File: config.mk
export PLATFORM = ihp-sg13g2
export DESIGN_NAME = ped_xing_ctrl
export DESIGN_NICKNAME = d
export VERILOG_FILES = /design/src/rtl/ped_xing_pkg.sv /design/src/rtl/ped_btn_cond.sv /design/src/rtl/ped_xing_ctrl.sv
export SDC_FILE = /design/constraint.sdc
export NUM_CORES = 1
export LEC_CHECK = 0
export ABC_AREA = 1
export CORE_MARGIN = 25
export CORE_UTILIZATION = 40
export DETAILED_ROUTE_END_ITERATION = 7
export DONT_BUFFER_PORTS = 1
export PLACE_DENSITY = 0.62
export REMOVE_ABC_BUFFERS = 1
export SETUP_SLACK_MARGIN = 0.05
export SLEW_MARGIN = 5
export SYNTH_ARGS = -nofsm -noshare
export SYNTH_HDL_FRONTEND = slang
export SYNTH_HIERARCHICAL = 1
export SYNTH_SLANG_ARGS = --single-unit
File: constraint.sdc
create_clock -name clk -period 1.45 [get_ports clk]
set_input_delay 0.29 -clock clk [delete_from_list [all_inputs] [get_ports clk]]
set_output_delay 0.29 -clock clk [all_outputs]
set_load 0.005 [all_outputs]
File: src/rtl/ped_xing_pkg.sv
// Shared state encoding, default timing constants and a width helper for the
// pedestrian-crossing controller.
package ped_xing_pkg;

    typedef enum logic [1:0] {
        STOP  = 2'b00,
        WALK  = 2'b01,
        CLEAR = 2'b10
    } ped_state_e;

    localparam int DEF_SEC_CYC    = 1000;
    localparam int DEF_WALK_S     = 4;
    localparam int DEF_CLR_S      = 3;
    localparam int DEF_FLASH_HALF = 500;
    localparam int DEF_DEB_CYC    = 200;
    localparam int DEF_CNT_W      = 4;

    // Bits needed to hold any value in 0..max_val (at least one bit).
    function automatic int cnt_width(input int max_val);
        int w;
        w = 1;
        for (int i = 1; i < 31; i++) begin
            if ((1 << i) <= max_val) w = i + 1;
        end
        return w;
    endfunction

endpackage

File: src/rtl/ped_btn_cond.sv
// Push-button conditioning: 2-flop synchroniser, optional debounce
// (PED_DEBOUNCE_EN), then rising-edge detect producing a 1-cycle btn_evt.
module ped_btn_cond
    import ped_xing_pkg::*;
#(
    parameter int DEB_CYC = DEF_DEB_CYC
) (
    input  logic clk,
    input  logic reset,
    input  logic ped_btn,
    output logic btn_evt
);

    logic sync1_q;
    logic sync2_q;
    logic lvl;
    logic lvl_dly_q;

`ifdef PED_DEBOUNCE_EN
    localparam int DW = cnt_width(DEB_CYC);

    logic          deb_lvl_q;
    logic          deb_lvl_d;
    logic [DW-1:0] deb_cnt_q;
    logic [DW-1:0] deb_cnt_d;

    // The level only follows the synchronised input after DEB_CYC
    // consecutive cycles of disagreement; any agreeing cycle restarts the run.
    always_comb begin
        deb_lvl_d = deb_lvl_q;
        deb_cnt_d = '0;
        if (sync2_q != deb_lvl_q) begin
            if (deb_cnt_q == DW'(DEB_CYC - 1)) begin
                deb_lvl_d = sync2_q;
            end else begin
                deb_cnt_d = deb_cnt_q + 1'b1;
            end
        end
    end

    always_ff @(posedge clk) begin
        if (reset) begin
            deb_lvl_q <= 1'b0;
            deb_cnt_q <= '0;
        end else begin
            deb_lvl_q <= deb_lvl_d;
            deb_cnt_q <= deb_cnt_d;
        end
    end

    assign lvl = deb_lvl_q;
`else
    assign lvl = sync2_q;
`endif

    always_ff @(posedge clk) begin
        if (reset) begin
            sync1_q   <= 1'b0;
            sync2_q   <= 1'b0;
            lvl_dly_q <= 1'b0;
        end else begin
            sync1_q   <= ped_btn;
            sync2_q   <= sync1_q;
            lvl_dly_q <= lvl;
        end
    end

    assign btn_evt = lvl & ~lvl_dly_q;

endmodule

File: src/rtl/ped_xing_ctrl.sv
// Pedestrian-crossing stage behind the vehicle light FSM: WALK on pure red,
// flashing CLEAR with seconds countdown, sticky fault. Option: PED_DEBOUNCE_EN.
module ped_xing_ctrl
    import ped_xing_pkg::*;
#(
    parameter int SEC_CYC    = DEF_SEC_CYC,
    parameter int WALK_S     = DEF_WALK_S,
    parameter int CLR_S      = DEF_CLR_S,
    parameter int FLASH_HALF = DEF_FLASH_HALF,
    parameter int DEB_CYC    = DEF_DEB_CYC,
    parameter int CNT_W      = DEF_CNT_W
) (
    input  logic             clk,
    input  logic             reset,
    input  logic             red_light,
    input  logic             yellow_light,
    input  logic             green_light,
    input  logic             ped_btn,
    output logic             walk,
    output logic             dont_walk,
    output logic             req_pending,
    output logic [CNT_W-1:0] countdown,
    output logic             fault
);

    localparam int PH_MAX = ((WALK_S > CLR_S) ? WALK_S : CLR_S) * SEC_CYC - 1;
    localparam int PH_W   = cnt_width(PH_MAX);
    localparam int SEC_W  = cnt_width(SEC_CYC - 1);
    localparam int FL_W   = cnt_width(FLASH_HALF - 1);

    ped_state_e       state_q, state_d;
    logic [PH_W-1:0]  phase_q, phase_d;
    logic [SEC_W-1:0] sec_q, sec_d;
    logic [FL_W-1:0]  flash_q, flash_d;
    logic             walk_q, walk_d;
    logic             dont_walk_q, dont_walk_d;
    logic             req_q, req_d;
    logic [CNT_W-1:0] countdown_q, countdown_d;
    logic             fault_q, fault_d;
    logic             pr_d_q, pr_d_d;

    logic btn_evt;
    logic pr;
    logic pr_rise;
    logic illegal;

    ped_btn_cond #(
        .DEB_CYC (DEB_CYC)
    ) u_btn (
        .clk     (clk),
        .reset   (reset),
        .ped_btn (ped_btn),
        .btn_evt (btn_evt)
    );

    assign pr      = red_light & ~yellow_light & ~green_light;
    assign pr_rise = pr & ~pr_d_q;
    assign illegal = (green_light & (red_light | yellow_light)) |
                     ~(red_light | yellow_light | green_light);

    always_comb begin
        state_d     = state_q;
        phase_d     = phase_q;
        sec_d       = sec_q;
        flash_d     = flash_q;
        walk_d      = walk_q;
        dont_walk_d = dont_walk_q;
        countdown_d = countdown_q;
        req_d       = req_q | btn_evt;
        fault_d     = fault_q | illegal;
        pr_d_d      = pr;

        unique case (state_q)
            STOP: begin
                // A button edge coinciding with pr_rise is served immediately.
                if (pr_rise && (req_q || btn_evt) && !fault_q) begin
                    state_d     = WALK;
                    req_d       = 1'b0;
                    walk_d      = 1'b1;
                    dont_walk_d = 1'b0;
                    phase_d     = '0;
                end
            end
            WALK: begin
                if (!pr || fault_q) begin
                    state_d = STOP;
                end else if (phase_q == PH_W'(WALK_S * SEC_CYC - 1)) begin
                    state_d     = CLEAR;
                    phase_d     = '0;
                    sec_d       = '0;
                    flash_d     = '0;
                    walk_d      = 1'b0;
                    dont_walk_d = 1'b1;
                    countdown_d = CNT_W'(CLR_S);
                end else begin
                    phase_d = phase_q + 1'b1;
                end
            end
            CLEAR: begin
                if (!pr || fault_q || (phase_q == PH_W'(CLR_S * SEC_CYC - 1))) begin
                    state_d = STOP;
                end else begin
                    phase_d = phase_q + 1'b1;
                    if (sec_q == SEC_W'(SEC_CYC - 1)) begin
                        sec_d       = '0;
                        countdown_d = countdown_q - 1'b1;
                    end else begin
                        sec_d = sec_q + 1'b1;
                    end
                    if (flash_q == FL_W'(FLASH_HALF - 1)) begin
                        flash_d     = '0;
                        dont_walk_d = ~dont_walk_q;
                    end else begin
                        flash_d = flash_q + 1'b1;
                    end
                end
            end
            default: state_d = STOP;
        endcase

        // Every way into STOP (timeout, abort, fault) lands on the same outputs.
        if (state_d == STOP && state_q != STOP) begin
            phase_d     = '0;
            sec_d       = '0;
            flash_d     = '0;
            walk_d      = 1'b0;
            dont_walk_d = 1'b1;
            countdown_d = '0;
        end
    end

    always_ff @(posedge clk) begin
        if (reset) begin
            state_q     <= STOP;
            phase_q     <= '0;
            sec_q       <= '0;
            flash_q     <= '0;
            walk_q      <= 1'b0;
            dont_walk_q <= 1'b1;
            req_q       <= 1'b0;
            countdown_q <= '0;
            fault_q     <= 1'b0;
            pr_d_q      <= 1'b0;
        end else begin
            state_q     <= state_d;
            phase_q     <= phase_d;
            sec_q       <= sec_d;
            flash_q     <= flash_d;
            walk_q      <= walk_d;
            dont_walk_q <= dont_walk_d;
            req_q       <= req_d;
            countdown_q <= countdown_d;
            fault_q     <= fault_d;
            pr_d_q      <= pr_d_d;
        end
    end

    assign walk        = walk_q;
    assign dont_walk   = dont_walk_q;
    assign req_pending = req_q;
    assign countdown   = countdown_q;
    assign fault       = fault_q;

endmodule

Yosys cells after proc, flatten, opt, wreduce, memory -nomap -nowiden --
Index checks and enable logic that the tools add are counted.
Cells by class: $add $sub $neg 4, eq/ne operators 12, mux-type cells 37, bitwise gates (word level) 16, reduce and logical (&&, ||, !) cells 20
Operators with widths (count):
- $mux 12 | 4
- $mux 10 | 4
- $mux 9 | 4
- $pmux 12 s3 | 1
- $eq 12x12->1 const B | 2
- $pmux 10 s2 | 1
- $pmux 9 s2 | 1
- $mux 4 | 4
- $add 12x1->12 const B | 1
- $ne 2x2->1 const B | 6
- $reduce_and 4->1 | 3
- $add 10x1->10 const B | 1
- $eq 10x10->1 const B | 1
- $mux 1 | 10
- $add 9x1->9 const B | 1
- $eq 9x9->1 const B | 1
- $mux 2 | 4
- $pmux 4 s2 | 1
- $not 1->1 | 6
- $pmux 2 s3 | 1
- $reduce_and 6->1 | 1
- $reduce_bool 2->1 | 3
- $and 1x1->1 | 5
- $or 1x1->1 | 5
- other kinds (12) | 18
Storage, ports and cells: flip-flop bits (word level) 45, input bits 6, output and inout port bits 8

Logic depth before layout (Yosys ltp) --
Gate-level depths: netlist of the first run.
depth after elaboration 11, depth in mapped cells 11, gate-level depth less buffers 11

Modules after synthesis --
The synthesis of the first run kept the hierarchy.
By module, submodules not included:
- ped_xing_ctrl | instances 1, cells each 332, area each 4566.8 µm², seq. area each 2057.5 µm²
- ped_btn_cond | instances 1, cells each 11, area each 223.2 µm², seq. area each 147.0 µm²

Least setup slack after synthesis of the first run --
OpenSTA, ideal clock, no wires.
path type input to register, from in green_light, to reg countdown_q[0] (netlist: countdown[0]), library setup time 124 ps, arrival 1085 ps, required time 1326 ps, setup slack 241 ps, stages 9, path buffers 2, cell sequence nor4_2 inv_1 nor2_1 nand2_2 nand2_2 buf_8 buf_8 nand3_1 a21oi_1
On the way: longest elaborated chain between the ends 10
RTL lines:
- from (decl) | line ped_xing_ctrl.sv:17 | input logic green_light,
- $not 1->1 (*) | line ped_xing_ctrl.sv:56 | assign pr = red_light & ~yellow_light & ~green_light;
- $and 1x1->1 (*) | line ped_xing_ctrl.sv:56
- $and 1x1->1 or $logic_not 1->1 (tied branches) | line ped_xing_ctrl.sv:57, ped_xing_ctrl.sv:85, ped_xing_ctrl.sv:100
- $logic_and 1x1->1 or $logic_or 1x1->1 (tied branches) | line ped_xing_ctrl.sv:76, ped_xing_ctrl.sv:85, ped_xing_ctrl.sv:100
- $logic_and 1x1->1 or $logic_or 1x1->1 (tied branches) | line ped_xing_ctrl.sv:76, ped_xing_ctrl.sv:100
- $mux 2, on equally long branches | line ped_xing_ctrl.sv:76, ped_xing_ctrl.sv:100
- $pmux 2 s3 | line ped_xing_ctrl.sv:73 | unique case (state_q)
- $logic_not 2->1 | line ped_xing_ctrl.sv:122 | if (state_d == STOP && state_q != STOP) begin
- $logic_and 1x1->1 | line ped_xing_ctrl.sv:122
- $reduce_or 2->1 (no source line)
- to (signal assigned) | line ped_xing_ctrl.sv:152 | countdown_q <= countdown_d;
- to (decl) | line ped_xing_ctrl.sv:38 | logic [CNT_W-1:0] countdown_q, countdown_d;
Every way passes the cells marked *; elsewhere a longest branch is shown, timed or not. A chain may end at the register's enable or synchronous reset.

Worst setup path after layout of the first run --
from reg fault_q (netlist: fault), to reg phase_q[4]
On the way: longest elaborated chain between the ends 7
RTL lines:
- from (decl) | line ped_xing_ctrl.sv:39 | logic fault_q, fault_d;
- from (signal assigned) | line ped_xing_ctrl.sv:153 | fault_q <= fault_d;
- $logic_or 1x1->1 or $logic_not 1->1 (tied branches) | line ped_xing_ctrl.sv:85, ped_xing_ctrl.sv:100, ped_xing_ctrl.sv:76
- $logic_or 1x1->1 or $logic_and 1x1->1 (tied branches) | line ped_xing_ctrl.sv:100, ped_xing_ctrl.sv:76
- $mux 2, on equally long branches | line ped_xing_ctrl.sv:100, ped_xing_ctrl.sv:76
- $pmux 2 s3 | line ped_xing_ctrl.sv:73
- $logic_not 2->1 | line ped_xing_ctrl.sv:122
- $logic_and 1x1->1 | line ped_xing_ctrl.sv:122
- $reduce_or 2->1 (no source line)
- to (signal assigned) | line ped_xing_ctrl.sv:146 | phase_q <= phase_d;
- to (decl) | line ped_xing_ctrl.sv:32 | logic [PH_W-1:0] phase_q, phase_d;
Several ways; a longest one is shown, not always the timed one.

==> impl_metrics.yaml, run 1 <==
place:
  dp_hpwl_um: 5880
  dpl.cell_count: 398
  place.port_buffers: 0
  place_congestion: 0.439
  place_ws_ns: -0.0466
  place_area_mm2: 0.00518
critical_path:
  crit_slowest_cell: "dfrbpq_2"
  endpoint_kind: "flop"
  reg2reg_from: "fault"
  crit_buf_inv: 2
  critPathTopFamily: "simple AND/OR/NAND/NOR gates"
  required_ns: 1.55
  critPathLaunchType: "flop"
  reg2reg_depth: 7
  slowest_delay_ns: 0.21
  crit_chain: "nor4_2 > buf_2 > nand3_1 > nand3_1 > nand2_2 > buf_2 > nor3_1"
  worst-setup-path-type: "reg -> reg"
  crit_fanout: 8
  reg2reg_slack_ns: 0.12
  critical_path_depth: 7
  critPathLaunch: "fault"
  arrival_ns: 1.43
  timing.rr.end: "phase_q[4]"
finish:
  seqCellArea_mm2: 0.00222
  syn_to_final_growth_pct: 13.7
  multi_input_area_mm2: 0.00220
  drive_above_1_share_pct: 14.5
  antenna_cells: 0
  final_nets: 425
  finalInstanceArea_mm2: 0.00545
  fin_cells: 420
  fill_cells: 713
floorplanning:
  nWellTaps: 0
  fp.dieW_um: 159
  initial_utilization_pct: 41.5
  die_height_um: 159
  io_pins: 14
  rows: 28
  die_area_mm2: 0.0254
  design.core.area_mm2: 0.0115
global_routing:
  grt_use_total_pct: 4.30
  grt_max_degree: 9
  grt_first_pass_wirelength_um: 12800
  grt_pass1_vias: 2206
  antenna_found_initial: 0
  grt_overflow: 0
min_path:
  hold_path_end: "fault"
  whs_path_depth: 1
  worstHoldStart: "reset"
  hp-class: "in -> reg"
synth:
  synth_top_area_share_pct: 46.0
  synth_largest_area_cell: "dfrbpq_1"
  ys_warn_count: 4
  ys_ff_latch: 45
  seq_area_frac_synth_pct: 46.0
  syn_area_mm2: 0.00479
  ys_types: 29
  synth_area_leaders: "dfrbpq_1, nand2_1, a21oi_1"
  syn_inst: 343
  syn_avg_cell_area_um2: 14.0
  synth_flop_cell: "dfrbpq_1"
timing:
  setup_slack_ns: 0.118
  period_share_pct: 91.9
  period_minus_slack_ns: 1.33
  finClkSkew_ns: 0.00412
  drv_slew: 0
  tightest_slew_ns: 0.200
  setup_tns_ns: 0
  fmax_ghz: 0.751
  hold_viol_final: 0
  relSlewSlack_pct: 92.0
  rsz0062_at_grt: "false"
  drv_fanout: 0
  setup_viol: 0
pwr:
  vdd_drop_max_v: 0.00498
  powerDensity_mw_per_mm2: 416
  power_mw: 2.26
  power_leakage_nw: 394
routing:
  wl_per_cell_um: 18.6
  vias: 2254
  drt_iter0_drc: 134
  drc: 0
  routed_via_density: 5.37
  ant_nets: 0
  drt_first_pass_iters: 4
  detail_route.wirelength_um: 7830
clock_tree:
  cts.clk_slew.worst_paths_ns: 0.05
  cts_tree: "built"
  clock_path_buffers: 2
  cts.sinks: 45
  clk_latency_ns: 0.24
  cts_made_buffers: 9
  cts_hold_buf: 0
  cts_max_level: 3
  cts_root_buf: "buf_4"
run:
  maxCapViolCount: 0
status:
  run_status: "finished clean"
## layout by cell type (no fill, tap or decap), drive strengths merged
| cell type | netlist | final |
|---|---|---|
| nor2 | 48 | 48 |
| nand4 | 3 | 3 |
| a22oi | 2 | 2 |
| o21ai | 9 | 9 |
| and2 | 4 | 4 |
| nor3 | 18 | 18 |
| dfrbpq | 45 | 45 |
| nand2 | 68 | 68 |
| nand3b | 2 | 2 |
| nor4 | 3 | 3 |
| tiehi | 2 | 45 |
| nor2b | 11 | 11 |
| nand3 | 22 | 22 |
| xor2 | 1 | 1 |
| a21oi | 41 | 41 |
| buf | 8 | 39 |
| nand2b | 7 | 7 |
| inv | 42 | 45 |
| xnor2 | 7 | 7 |
## where the power goes
group / switching [mW] / internal (mW)
Combinational: 0.0410 / 0.0174
Clock: 0.286 / 0.234
Sequential: 0.00479 / 1.68
Total: 0.332 / 1.93
## layout make-up
type | count | area share [%]
tie | 45 | 6.00
clock buffer | 9 | 2.40
timing repair buffer | 30 | 5.63
clock inverter | 3 | 0.300
sequential | 45 | 40.7
multi-input combinational | 246 | 40.4
inverter | 42 | 4.57
## cell families after synthesis
logic type,synth area share [%]
other,0.303
AND/OR/NAND/NOR,32.7
buffers and inverters,8.14
AO/OA/AOI/OAI,10.4
XOR/XNOR,2.42
flip-flops,46.0
## metrics by stage
stage / hold slack, ns / utilization [%]
global placement: 0.250 / 44.9
detailed placement: 0.247 / 44.9
finish: 0.0987 / 47.2
floorplan: 0.240 / -
CTS: 0.0887 / 46.2
global route: 0.0660 / 47.2
## cell usage after synthesis (3+ instances only)
| cell | number |
|---|---|
| xnor2_1 | 7 |
| nand2_1 | 62 |
| buf_8 | 4 |
| nand3_1 | 22 |
| a21oi_1 | 37 |
| nand4_1 | 3 |
| o21ai_1 | 9 |
| nor2b_1 | 10 |
| nor2_1 | 42 |
| inv_2 | 5 |
| nand2_2 | 6 |
| and2_1 | 4 |
| nor2_2 | 6 |
| a21oi_2 | 4 |
| nand2b_1 | 7 |
| inv_1 | 35 |
| dfrbpq_1 | 45 |
| nor3_1 | 16 |
## metal layers
| layer | wire [µm] | vias up | global-route usage (%) |
|---|---|---|---|
| Metal5 | 0 | - | 0 |
| Metal4 | 125 | 0 | 0.0700 |
| Metal3 | 3270 | 26 | 6.41 |
| Metal2 | 4430 | 982 | 11.3 |
| Metal1 | - | 1246 | - |
## flip-flops by register name, indices dropped and copies added (netlist names), 2 cells and up
register / count
countdown: 4
flash_q: 9
phase_q: 12
sec_q: 10
state_q: 2
## what timing repair did
item	CTS	global route
pin swaps	0	5
setup endpoints to repair	2	37
hold endpoints to repair	0	0
gates resized for setup	1	17
setup buffers	0	10
## worst max path at each step
stage | endpoint | slack (ns)
6_report | phase_q[4] | 0.12
2_1_floorplan | sec_q[1] | -0.05
4_1_cts | phase_q[4] | 0.06
5_1_grt | phase_q[4] | 0.005
3_3_place_gp | phase_q[4] | 0.05
3_5_place_dp | phase_q[4] | -0.05
Note: power is estimated with default switching activity, not from simulation.
==> run 2, diff against run 1 <==
PLACE_DENSITY = 0.64   (was 0.62)
clock period = 1.22 ns   (was 1.45 ns; I/O delays follow)
==> impl_metrics.yaml, run 2 (synthesis gave the netlist of run 1 again) <==
status:
  run_status: "finished clean"
routing:
  ant_nets: 0
  routed_via_density: 5.16
  drc: 0
  drt_iter0_drc: 115
  drt_first_pass_iters: 4
  vias: 2413
  wl_per_cell_um: 17.8
  detail_route.wirelength_um: 8340
finish:
  final_cell_mix: "buf_1, nand2_1, tiehi"
  fill_cells: 657
  drive_above_1_share_pct: 25.2
  fin_util_pct: 54.3
  final_nets: 473
  antenna_cells: 0
  largest_register_ffs: 12
  syn_to_final_growth_pct: 30.6
  top_register: "phase_q"
  final_common_cell: "buf_1"
  reg_top3: "phase_q: 12 flops, sec_q: 10 flops, flash_q: 9 flops"
pwr:
  comb_power_share_pct: 4.0
  p_int_mw: 2.32
  p_sw_mw: 0.396
  power_mw: 2.72
  vdd_drop_max_v: 0.00706
  powerDensity_mw_per_mm2: 435
  power_leakage_nw: 360
  p_sw_share_pct: 14.5
  pwr-share-seq_pct: 73.6
  clkPwrFrac_pct: 22.4
clock_tree:
  clk_latency_ns: 0.24
  cts_made_buffers: 9
  cts.sinks: 45
  cts_root_buf: "buf_4"
  clock_path_buffers: 2
  cts.clk_slew.worst_paths_ns: 0.05
  cts_max_level: 3
  cts_tree: "built"
critical_path:
  critPathLaunch: "phase_q[0]"
  required_ns: 1.34
  reg2reg_slack_ns: 0.02
  reg2reg_depth: 11
  critPathLaunchType: "flop"
  reg2reg_from: "phase_q[0]"
  worst-setup-path-type: "reg -> reg"
  arrival_ns: 1.32
  timing.rr.end: "flash_q[5]"
  crit_fanout: 6
  cp-endpoint: "flash_q[5]"
  endpoint_kind: "flop"
place:
  place_congestion: 0.439
  dp_hpwl_um: 6040
  place.port_buffers: 0
min_path:
  worstHoldStart: "reset"
  whs_path_depth: 1
  hp-class: "in -> reg"
timing:
  finClkSkew_ns: 0.00990
  period_share_pct: 98.7
  fmax_ghz: 0.830
  period_minus_slack_ns: 1.20
  drv_fanout: 0
  tightest_slew_ns: 0.180
  rsz0062_at_grt: "true"
  drv_slew: 0
  hold_viol_final: 0
  relSlewSlack_pct: 92.8
  setup_viol: 0
global_routing:
  grt_pass1_vias: 2281
  grt_overflow: 0
  grt_use_total_pct: 4.40
  grt_max_degree: 9
  grt_first_pass_wirelength_um: 13200
  antenna_found_initial: 0
floorplanning:
  initial_utilization_pct: 41.5
  die_area_mm2: 0.0254
  nWellTaps: 0
  io_pins: 14
  fp.dieW_um: 159
  design.core.area_mm2: 0.0115
  rows: 28
  die_height_um: 159
run:
  maxCapViolCount: 0
[run 2: cell types whose count changed in the layout (fill, tap and decap cells not counted), moves of 15 or more]
cell and change:
buf_1 +36, a21oi_1 -16, a21oi_2 +16, nand2_1 -15, nand2_2 +15
[run 2: worst min-delay path by stage]
stage	endpoint
2_1_floorplan	u_btn/lvl
3_3_place_gp	u_btn/lvl
3_5_place_dp	u_btn/lvl
4_1_cts	u_btn/sync1_q
6_report	u_btn/sync1_q
5_1_grt	state_q[1]
[run 2: final cells by class]
cell class	instances	area, µm²	area share [%]
clock buffers	9	131	2.09
clock inverters	3	16.3	0.261
inverters	42	265	4.23
multi-input cells	246	2440	38.9
flip-flops and latches	45	2210	35.3
tie cells	45	327	5.22
repair buffers	78	871	13.9
[run 2: worst max-delay path, cell delays in order (launching register included)]
cell and delay, ns:
dfrbpq_2 0.20, nand2_2 0.05, nor3_2 0.12, nand3_1 0.13, nand3_1 0.07, buf_2 0.08
nand2_2 0.11, inv_4 0.07, buf_8 0.09, buf_1 0.07, nand2_2 0.04, a21oi_2 0.05
[run 2: power by group through the flow]
stage,clock network (mW),registers (mW),logic (mW)
2_1_floorplan,0,2.03,0.0449
3_3_place_gp,0,2.03,0.0789
3_5_place_dp,0,2.03,0.0795
4_1_cts,0.638,2.00,0.0909
5_1_grt,0.704,2.00,0.120
6_report,0.610,2.00,0.109
[run 2: per-stage QoR]
| stage | setup TNS [ns] | area (µm²) | setup WS [ns] | hold WS [ns] | std cells |
|---|---|---|---|---|---|
| after detailed placement | -1.02 | 5570 | -0.0698 | 0.246 | 443 |
| after global routing | -1.85 | 6260 | -0.0986 | 0.0288 | 468 |
| after global placement | -0.237 | 5570 | -0.0387 | 0.248 | 443 |
| after CTS | -0.00518 | 5960 | -0.00518 | 0.0425 | 462 |
| after floorplan | -6.11 | 4960 | -0.238 | 0.240 | 378 |
| final | 0 | 6260 | 0.0156 | 0.0600 | 468 |
[run 2: layer usage]
layer,vias to the layer above,global-route usage (%),wire length (µm)
Metal5,-,0,0
Metal1,1348,-,-
Metal2,1013,12.3,5100
Metal4,0,0,166
Metal3,52,6.06,3080
[run 2: repair_timing]
action                                  CTS  global route
pin swaps                                11            14
hold buffers                              0             0
setup buffers                             7             9
resized for setup                        36            45
endpoints found under the setup margin   34            37
